**config.mk**
```make
export PLATFORM = ihp-sg13g2
export DESIGN_NAME = alu_dispatch_flat
export DESIGN_NICKNAME = d
export VERILOG_FILES = /design/src/rtl/alu_pkg.sv /design/src/rtl/alu_dispatch_if.sv /design/src/rtl/alu_cmd_fifo.sv /design/src/rtl/alu_dispatch.sv /design/src/flat_wrapper.sv
export SDC_FILE = /design/constraint.sdc
export NUM_CORES = 1
export LEC_CHECK = 0
export BUFFER_PORTS_ARGS = -buffer_cell sg13g2_buf_4
export CAP_MARGIN = 30
export CELL_PAD_IN_SITES_DETAIL_PLACEMENT = 1
export CELL_PAD_IN_SITES_GLOBAL_PLACEMENT = 1
export CORE_MARGIN = 24
export CORE_UTILIZATION = 40
export CTS_CLUSTER_DIAMETER = 150
export DETAILED_ROUTE_END_ITERATION = 8
export PLACE_DENSITY_LB_ADDON = 0.05
export SETUP_SLACK_MARGIN = 0.05
export SYNTH_ARGS = -nofsm -noshare
export SYNTH_HDL_FRONTEND = slang
export SYNTH_SLANG_ARGS = --single-unit
```
**constraint.sdc**
```tcl
create_clock -name clk -period 3.2 [get_ports clk]
set_input_delay 0.48 -clock clk [delete_from_list [all_inputs] [get_ports clk]]
set_output_delay 0.48 -clock clk [all_outputs]
set_load 0.005 [all_outputs]
```
**src/rtl/alu_pkg.sv**
```systemverilog
// Shared definitions for the ALU dispatch front-end: opcode encodings,
// dispatcher FSM states, the command FIFO payload and opcode classification.
package alu_pkg;

    localparam int unsigned DATA_W = 16;
    localparam int unsigned OP_W   = 4;
    localparam int unsigned CMD_W  = OP_W + 2 * DATA_W;

    localparam logic [OP_W-1:0] OP_ADD  = 4'b0000;
    localparam logic [OP_W-1:0] OP_SUB  = 4'b0001;
    localparam logic [OP_W-1:0] OP_AND  = 4'b0010;
    localparam logic [OP_W-1:0] OP_OR   = 4'b0011;
    localparam logic [OP_W-1:0] OP_XOR  = 4'b0100;
    localparam logic [OP_W-1:0] OP_NAND = 4'b0101;
    localparam logic [OP_W-1:0] OP_NOR  = 4'b0110;
    localparam logic [OP_W-1:0] OP_XNOR = 4'b0111;
    localparam logic [OP_W-1:0] OP_MUL  = 4'b1000;
    localparam logic [OP_W-1:0] OP_DIV  = 4'b1001;

    typedef enum logic [2:0] {
        ST_OFF,
        ST_PWR_UP,
        ST_ON_IDLE,
        ST_ISSUE,
        ST_WAIT,
        ST_RESP,
        ST_PD_ISO
    } state_t;

    // One buffered request: 4-bit opcode + two 16-bit operands (36 bits).
    typedef struct packed {
        logic [OP_W-1:0]   opcode;
        logic [DATA_W-1:0] a;
        logic [DATA_W-1:0] b;
    } cmd_t;

    // MUL and DIV complete on the falling edge of alu_busy; all others in one cycle.
    function automatic logic is_multicycle(input logic [OP_W-1:0] opcode);
        return (opcode == OP_MUL) || (opcode == OP_DIV);
    endfunction

endpackage

```
**src/rtl/alu_dispatch_if.sv**
```systemverilog
// Request/response handshake bundle of the ALU dispatcher.
//   cmd_*: request side (valid/ready), opcode and operands
//   rsp_*: response side (valid/ready), result data and watchdog error flag
// slave = dispatcher side, master = requester side.
interface alu_dispatch_if;
    import alu_pkg::*;

    logic              cmd_valid;
    logic              cmd_ready;
    logic [OP_W-1:0]   cmd_opcode;
    logic [DATA_W-1:0] cmd_a;
    logic [DATA_W-1:0] cmd_b;

    logic              rsp_valid;
    logic              rsp_ready;
    logic [DATA_W-1:0] rsp_data;
    logic              rsp_err;

    modport slave (
        input  cmd_valid, cmd_opcode, cmd_a, cmd_b, rsp_ready,
        output cmd_ready, rsp_valid, rsp_data, rsp_err
    );

    modport master (
        output cmd_valid, cmd_opcode, cmd_a, cmd_b, rsp_ready,
        input  cmd_ready, rsp_valid, rsp_data, rsp_err
    );

endinterface

```
**src/rtl/alu_cmd_fifo.sv**
```systemverilog
// Synchronous command FIFO of cmd_t entries.
//   clk, rst_n : clock, async active-low reset (empties the FIFO)
//   push/wdata : write one entry (caller guarantees !full_c)
//   pop/rdata  : rdata always shows the head; pop advances it (caller guarantees !empty_c)
//   full_c, empty_c : status decoded from the pointer registers
module alu_cmd_fifo
    import alu_pkg::*;
#(
    parameter int unsigned DEPTH = 4
) (
    input  logic clk,
    input  logic rst_n,
    input  logic push,
    input  cmd_t wdata,
    input  logic pop,
    output cmd_t rdata,
    output logic full_c,
    output logic empty_c
);

    localparam int unsigned AW = $clog2(DEPTH);

    cmd_t          mem [DEPTH];
    logic [AW:0]   wr_ptr;
    logic [AW:0]   rd_ptr;

    // Pointers carry one extra wrap bit to tell full from empty.
    always_ff @(posedge clk or negedge rst_n) begin
        if (!rst_n) begin
            wr_ptr <= '0;
            rd_ptr <= '0;
        end else begin
            if (push) begin
                wr_ptr <= wr_ptr + (AW + 1)'(1);
            end
            if (pop) begin
                rd_ptr <= rd_ptr + (AW + 1)'(1);
            end
        end
    end

    // Storage needs no reset; the pointers alone define validity.
    always_ff @(posedge clk) begin
        if (push) begin
            mem[wr_ptr[AW-1:0]] <= wdata;
        end
    end

    assign rdata   = mem[rd_ptr[AW-1:0]];
    assign empty_c = (wr_ptr == rd_ptr);
    assign full_c  = (wr_ptr[AW] != rd_ptr[AW]) && (wr_ptr[AW-1:0] == rd_ptr[AW-1:0]);

endmodule

```
**src/rtl/alu_dispatch.sv**
```systemverilog
// Command front-end for the power-gated 16-bit ALU: buffers requests,
// sequences ALU power and isolation, issues one request at a time with a
// single-cycle start pulse and returns the result on a valid/ready port.
//   clk, rst_n              : clock, async active-low reset
//   bus (slave)             : cmd_* request and rsp_* response handshakes
//   alu_pwr_en, iso_en      : ALU power enable / isolation enable (registered)
//   alu_A, alu_B, alu_opcode: operands and opcode held for the issued request
//   alu_start               : one-cycle issue pulse
//   alu_result, alu_busy    : ALU result and busy status
module alu_dispatch
    import alu_pkg::*;
#(
    parameter int unsigned FIFO_DEPTH   = 4,
    parameter int unsigned PWRUP_CYC    = 3,
    parameter int unsigned IDLE_TIMEOUT = 16,
    parameter int unsigned WAIT_LIMIT   = 15
) (
    input  logic               clk,
    input  logic               rst_n,
    alu_dispatch_if.slave      bus,
    output logic               alu_pwr_en,
    output logic               iso_en,
    output logic [DATA_W-1:0]  alu_A,
    output logic [DATA_W-1:0]  alu_B,
    output logic [OP_W-1:0]    alu_opcode,
    output logic               alu_start,
    input  logic [DATA_W-1:0]  alu_result,
    input  logic               alu_busy
);

    localparam int unsigned CNT_MAX0 = (PWRUP_CYC > IDLE_TIMEOUT) ? PWRUP_CYC : IDLE_TIMEOUT;
    localparam int unsigned CNT_MAX  = (CNT_MAX0 > WAIT_LIMIT) ? CNT_MAX0 : WAIT_LIMIT;
    localparam int unsigned CNT_W    = $clog2(CNT_MAX + 1);

    state_t             state;
    state_t             state_nx;
    logic [CNT_W-1:0]   cnt;
    logic               busy_seen;
    logic               wait_done_c;
    logic               wdog_c;

    cmd_t               push_data;
    cmd_t               head;
    logic               push_c;
    logic               pop_c;
    logic               fifo_full_c;
    logic               fifo_empty_c;

    logic               rsp_valid_q;
    logic [DATA_W-1:0]  rsp_data_q;
    logic               rsp_err_q;

    // Command FIFO: pushes accepted in any state, pops only in ISSUE.
    always_comb begin
        push_data        = '0;
        push_data.opcode = bus.cmd_opcode;
        push_data.a      = bus.cmd_a;
        push_data.b      = bus.cmd_b;
    end

    assign push_c        = bus.cmd_valid && !fifo_full_c;
    assign pop_c         = (state == ST_ISSUE);
    assign bus.cmd_ready = !fifo_full_c;

    alu_cmd_fifo #(
        .DEPTH (FIFO_DEPTH)
    ) u_fifo (
        .clk     (clk),
        .rst_n   (rst_n),
        .push    (push_c),
        .wdata   (push_data),
        .pop     (pop_c),
        .rdata   (head),
        .full_c  (fifo_full_c),
        .empty_c (fifo_empty_c)
    );

    // Next-state logic.
    always_comb begin
        state_nx    = state;
        wait_done_c = 1'b0;
        wdog_c      = 1'b0;
        case (state)
            ST_OFF: begin
                // A push in the same cycle already starts power-up.
                if (!fifo_empty_c || push_c) begin
                    state_nx = ST_PWR_UP;
                end
            end
            ST_PWR_UP: begin
                if (cnt == CNT_W'(PWRUP_CYC - 1)) begin
                    state_nx = ST_ON_IDLE;
                end
            end
            ST_ON_IDLE: begin
                if (!fifo_empty_c) begin
                    state_nx = ST_ISSUE;
                end else if (cnt == CNT_W'(IDLE_TIMEOUT - 1)) begin
                    state_nx = ST_PD_ISO;
                end
            end
            ST_ISSUE: begin
                state_nx = ST_WAIT;
            end
            ST_WAIT: begin
                // Multi-cycle ops finish once busy has been seen and dropped;
                // others finish the first WAIT cycle after the start pulse.
                if (is_multicycle(alu_opcode)) begin
                    wait_done_c = !alu_busy && busy_seen;
                end else begin
                    wait_done_c = !alu_start;
                end
                if (wait_done_c) begin
                    state_nx = ST_RESP;
                end else if (cnt == CNT_W'(WAIT_LIMIT - 1)) begin
                    wdog_c   = 1'b1;
                    state_nx = ST_RESP;
                end
            end
            ST_RESP: begin
                if (bus.rsp_ready) begin
                    state_nx = ST_ON_IDLE;
                end
            end
            ST_PD_ISO: begin
                state_nx = ST_OFF;
            end
            default: begin
                state_nx = ST_OFF;
            end
        endcase
    end

    // State, counters and all registered outputs.
    always_ff @(posedge clk or negedge rst_n) begin
        if (!rst_n) begin
            state       <= ST_OFF;
            cnt         <= '0;
            busy_seen   <= 1'b0;
            alu_pwr_en  <= 1'b0;
            iso_en      <= 1'b1;
            alu_start   <= 1'b0;
            alu_A       <= '0;
            alu_B       <= '0;
            alu_opcode  <= '0;
            rsp_valid_q <= 1'b0;
            rsp_data_q  <= '0;
            rsp_err_q   <= 1'b0;
        end else begin
            state <= state_nx;

            // One shared counter, restarted on every state change, saturating.
            if (state_nx != state) begin
                cnt <= '0;
            end else if (cnt != {CNT_W{1'b1}}) begin
                cnt <= cnt + CNT_W'(1);
            end

            // Power controls decoded from the next state so they are pure flops.
            alu_pwr_en <= (state_nx != ST_OFF);
            iso_en     <= (state_nx == ST_OFF) || (state_nx == ST_PWR_UP) ||
                          (state_nx == ST_PD_ISO);

            alu_start <= (state == ST_ISSUE);

            if (state == ST_ISSUE) begin
                alu_A      <= head.a;
                alu_B      <= head.b;
                alu_opcode <= head.opcode;
                busy_seen  <= 1'b0;
            end else if (state == ST_WAIT && alu_busy) begin
                busy_seen <= 1'b1;
            end

            if (state == ST_WAIT && state_nx == ST_RESP) begin
                rsp_data_q <= wdog_c ? '0 : alu_result;
                rsp_err_q  <= wdog_c;
            end

            rsp_valid_q <= (state_nx == ST_RESP);
        end
    end

    assign bus.rsp_valid = rsp_valid_q;
    assign bus.rsp_data  = rsp_data_q;
    assign bus.rsp_err   = rsp_err_q;

endmodule

```
**src/flat_wrapper.sv**
```systemverilog
// flat-port wrapper written by rule: the top's interface ports become plain ports
module alu_dispatch_flat import alu_pkg::*;
#(
    parameter int unsigned FIFO_DEPTH   = 4,
    parameter int unsigned PWRUP_CYC    = 3,
    parameter int unsigned IDLE_TIMEOUT = 16,
    parameter int unsigned WAIT_LIMIT   = 15
)
  (clk, rst_n, alu_pwr_en, iso_en, alu_A, alu_B, alu_opcode, alu_start, alu_result, alu_busy, bus_cmd_valid, bus_cmd_opcode, bus_cmd_a, bus_cmd_b, bus_rsp_ready, bus_cmd_ready, bus_rsp_valid, bus_rsp_data, bus_rsp_err);
  alu_dispatch_if bus_i ();
  input  logic clk;
  input  logic rst_n;
  output logic alu_pwr_en;
  output logic iso_en;
  output logic [DATA_W-1:0] alu_A;
  output logic [DATA_W-1:0] alu_B;
  output logic [OP_W-1:0] alu_opcode;
  output logic alu_start;
  input  logic [DATA_W-1:0] alu_result;
  input  logic alu_busy;
  input wire logic [$bits(bus_i.cmd_valid)-1:0] bus_cmd_valid;
  input wire logic [$bits(bus_i.cmd_opcode)-1:0] bus_cmd_opcode;
  input wire logic [$bits(bus_i.cmd_a)-1:0] bus_cmd_a;
  input wire logic [$bits(bus_i.cmd_b)-1:0] bus_cmd_b;
  input wire logic [$bits(bus_i.rsp_ready)-1:0] bus_rsp_ready;
  output wire logic [$bits(bus_i.cmd_ready)-1:0] bus_cmd_ready;
  output wire logic [$bits(bus_i.rsp_valid)-1:0] bus_rsp_valid;
  output wire logic [$bits(bus_i.rsp_data)-1:0] bus_rsp_data;
  output wire logic [$bits(bus_i.rsp_err)-1:0] bus_rsp_err;
  assign bus_i.cmd_valid = bus_cmd_valid;
  assign bus_i.cmd_opcode = bus_cmd_opcode;
  assign bus_i.cmd_a = bus_cmd_a;
  assign bus_i.cmd_b = bus_cmd_b;
  assign bus_i.rsp_ready = bus_rsp_ready;
  assign bus_cmd_ready = bus_i.cmd_ready;
  assign bus_rsp_valid = bus_i.rsp_valid;
  assign bus_rsp_data = bus_i.rsp_data;
  assign bus_rsp_err = bus_i.rsp_err;
  alu_dispatch #(.FIFO_DEPTH(FIFO_DEPTH), .PWRUP_CYC(PWRUP_CYC), .IDLE_TIMEOUT(IDLE_TIMEOUT), .WAIT_LIMIT(WAIT_LIMIT)) u_core (.clk(clk), .rst_n(rst_n), .bus(bus_i), .alu_pwr_en(alu_pwr_en), .iso_en(iso_en), .alu_A(alu_A), .alu_B(alu_B), .alu_opcode(alu_opcode), .alu_start(alu_start), .alu_result(alu_result), .alu_busy(alu_busy));
endmodule
```
==> flow_summary.ini <==
[clock_network]
root_buffer = buf_8
clk_pin_slew_ns = 0.03
cts.path.max_buffers = 3
post_cts_resized = 0
cts_sinks = 216
clk_latency_ns = 0.30
cts_setup_buffers = 0
cts_tree = built
hold_buffers = 0
cts_made_buffers = 32
h-tree-depth = 2

[finish]
syn2layout_area_growth_pct = 21.7
finalInstanceArea_sq_um = 21000
diodes = 0
final_nets = 982
final_common_cell = dfrbpq_1
drive_gt1_frac = 0.159
fillCellCount = 2496
final_cell_mix = 216 x dfrbpq_1, 181 x mux2_1, 144 x tiehi, 114 x buf_4, 56 x buf_1

[timing]
setup_viol = 0
post-route-period-util = 0.645
grt_setup_unrepaired = no
max_slew.worst_pin.slew_ns = 0.482
period_minus_slack_ns = 2.06
fmax_ghz = 0.485
hold_violations = 0
relSlewSlack = 0.808
fanout_violations = 0
fin_skew_ns = 0.0117
fin_tns_setup_ns = 0
slew_viol_final = 0

[synthesis]
yosysTopAreaCellShare = 0.614
synthMuxAreaShare = 0.270
yosys_warnings = 1
synth_area_leaders = dfrbpq_1 61%, mux2_1 19%, mux4_1 8.0%
ys_types = 27
ys.flop_type = dfrbpq_1
synth_area_per_cell_sq_um = 28.0
synth_xor_area_frac = 0.00758
yosysSeqAreaShare = 0.614
synth.largest_area_cell = dfrbpq_1
synth-seq-cells = 216
synthCells = 616
synth_comb_area_leader = multiplexers
synthSimpleGateAreaFrac = 0.0381
synth_compound_area_frac = 0.0186
netlist_area_sq_um = 17200

[die]
dieArea_sq_um = 65300
core_area_sq_um = 42300
dieWidth_um = 256
start_util = 0.407
die_y_um = 256
n_tap_cell = 0
ios = 115
fp-row-count = 54

[worst_setup_path]
endpoint = u_core.alu_B[15]
cp-startpoint = u_core.u_fifo.rd_ptr[0]
start_kind = flop
crit_chain = buf_1 > buf_1 > buf_1 > buf_1 > mux4_1 > mux2_1
r2r-end = u_core.alu_B[15]
max_stage_delay_ns = 0.40
arrival_ns = 2.24
slowest_stage = buf_1
reg2reg_slack_ns = 1.14
crit_buf_inv = 4
crit_cells = 6
end_kind = flop
worst-r2r-cell-count = 6
critical_path_class = reg2reg
r2r-start = u_core.u_fifo.rd_ptr[0]
worstPathRequired_ns = 3.38
critPathTopFamily = buffers and inverters
cp_max_fo = 8
crit_top_cell = buf_1

[hold_path]
hp-class = reg2reg
worstHoldPathCells = 1

[outcome]
status = complete, no violations

[grt]
grt_first_pass_wirelength_mm = 48.7
grt_pass1_vias = 6328
grt_overflow = 0
antenna_found_initial = 0
grt_max_degree = 9
grt_use_total = 0.0648

[routing]
route.vias.total = 5474
drt_iter0_drc = 153
wl_mm = 32.0
dr.pass1.iters = 6
ant_nets = 0
drc_errors = 0
drt-wirelength-per-cell_um = 34.6
viasPerCell = 5.92

[power]
peakVddDrop_mv = 6.56
p_leak_nw = 1430
p_per_area_nw_per_um2 = 529

[job]
max_cap_viol_count = 0

[place]
portBuffers = 114
placed_cell_area_sq_um = 19600
gp_congestion = 0.551
hpwl_mm = 24.5
## flip-flops by register name, indices dropped and copies added (netlist names), 3 cells and up
name / count
u_core.alu_A: 16
u_core.cnt: 5
u_core.alu_opcode: 4
u_core.u_fifo.mem: 144
u_core.bus.rsp_data: 16
u_core.state: 3
u_core.u_fifo.wr_ptr: 3
u_core.alu_B: 16
u_core.u_fifo.rd_ptr: 3
## cell usage after synthesis, drive strengths merged (3+ instances only)
| library cell | count |
|---|---|
| xnor2 | 9 |
| nand2 | 15 |
| nand3b | 3 |
| inv | 26 |
| o21ai | 24 |
| dfrbpq | 216 |
| nand2b | 4 |
| a21oi | 6 |
| buf | 38 |
| mux2 | 181 |
| nand3 | 23 |
| nor2 | 12 |
| nand4 | 4 |
| or2 | 4 |
| and2 | 5 |
| mux4 | 36 |
## logic make-up after synthesis
| kind of cell | count (synthesis) |
|---|---|
| multiplexers | 217 |
| flip-flops | 216 |
| AND/OR/NAND/NOR | 75 |
| buffers and inverters | 64 |
| AO/OA/AOI/OAI | 34 |
| XOR/XNOR | 9 |
| other | 1 |
## metal layers
metal	share of wire	vias up	wire (um)	track usage
Metal5	0	-	0	0
Metal4	0.0037	0	120	0
Metal3	0.48	25	15400	0.113
Metal2	0.51	2545	16500	0.150
Metal1	-	2904	-	-
## worst reg2reg max path: cells and delay by family (launching register included)
family | cells | stage delay (ns)
buffers and inverters | 4 | 1.31
muxes | 2 | 0.45
DFF | 1 | 0.18
## worst min path at each step
stage,start,to,slack [ns]
global route,alu_result[4],u_core.bus.rsp_data[4],0.30
finish,u_core.u_fifo.rd_ptr[2],u_core.u_fifo.rd_ptr[2],0.29
floorplan,u_core.u_fifo.rd_ptr[2],u_core.u_fifo.rd_ptr[2],0.27
CTS,u_core.u_fifo.rd_ptr[2],u_core.u_fifo.rd_ptr[2],0.29
global placement,u_core.bus.rsp_err,u_core.bus.rsp_err,0.28
detailed placement,u_core.bus.rsp_err,u_core.bus.rsp_err,0.29
## area by class of cell
cell class	instances	area [sq um]	area share
clock buffers	33	1390	0.0662
repair buffers	170	2060	0.0982
flip-flops and latches	216	10600	0.504
inverters	26	142	0.00675
tie cells	144	1050	0.0498
multi-input cells	335	5760	0.275
## power breakdown
group          total [mW]  internal (mW)  switching (mW)
Combinational        2.96           1.88            1.07
Sequential           6.01           5.51           0.497
Clock                2.14           1.38           0.758
## stage by stage
| stage | instances | power (mW) | worst slack (ns) | utilization | hold slack (ns) |
|---|---|---|---|---|---|
| finish | 924 | 11.1 | 1.14 | 0.496 | 0.290 |
| global route | 924 | 11.6 | 1.01 | 0.496 | 0.304 |
| CTS | 924 | 11.2 | 1.11 | 0.496 | 0.293 |
| detailed placement | 891 | 9.06 | 1.11 | 0.463 | 0.285 |
| global placement | 891 | 8.95 | 1.14 | 0.463 | 0.277 |
| floorplan | 759 | 8.10 | 1.99 | - | 0.268 |
No activity file was read; power rests on OpenSTA's default activity.
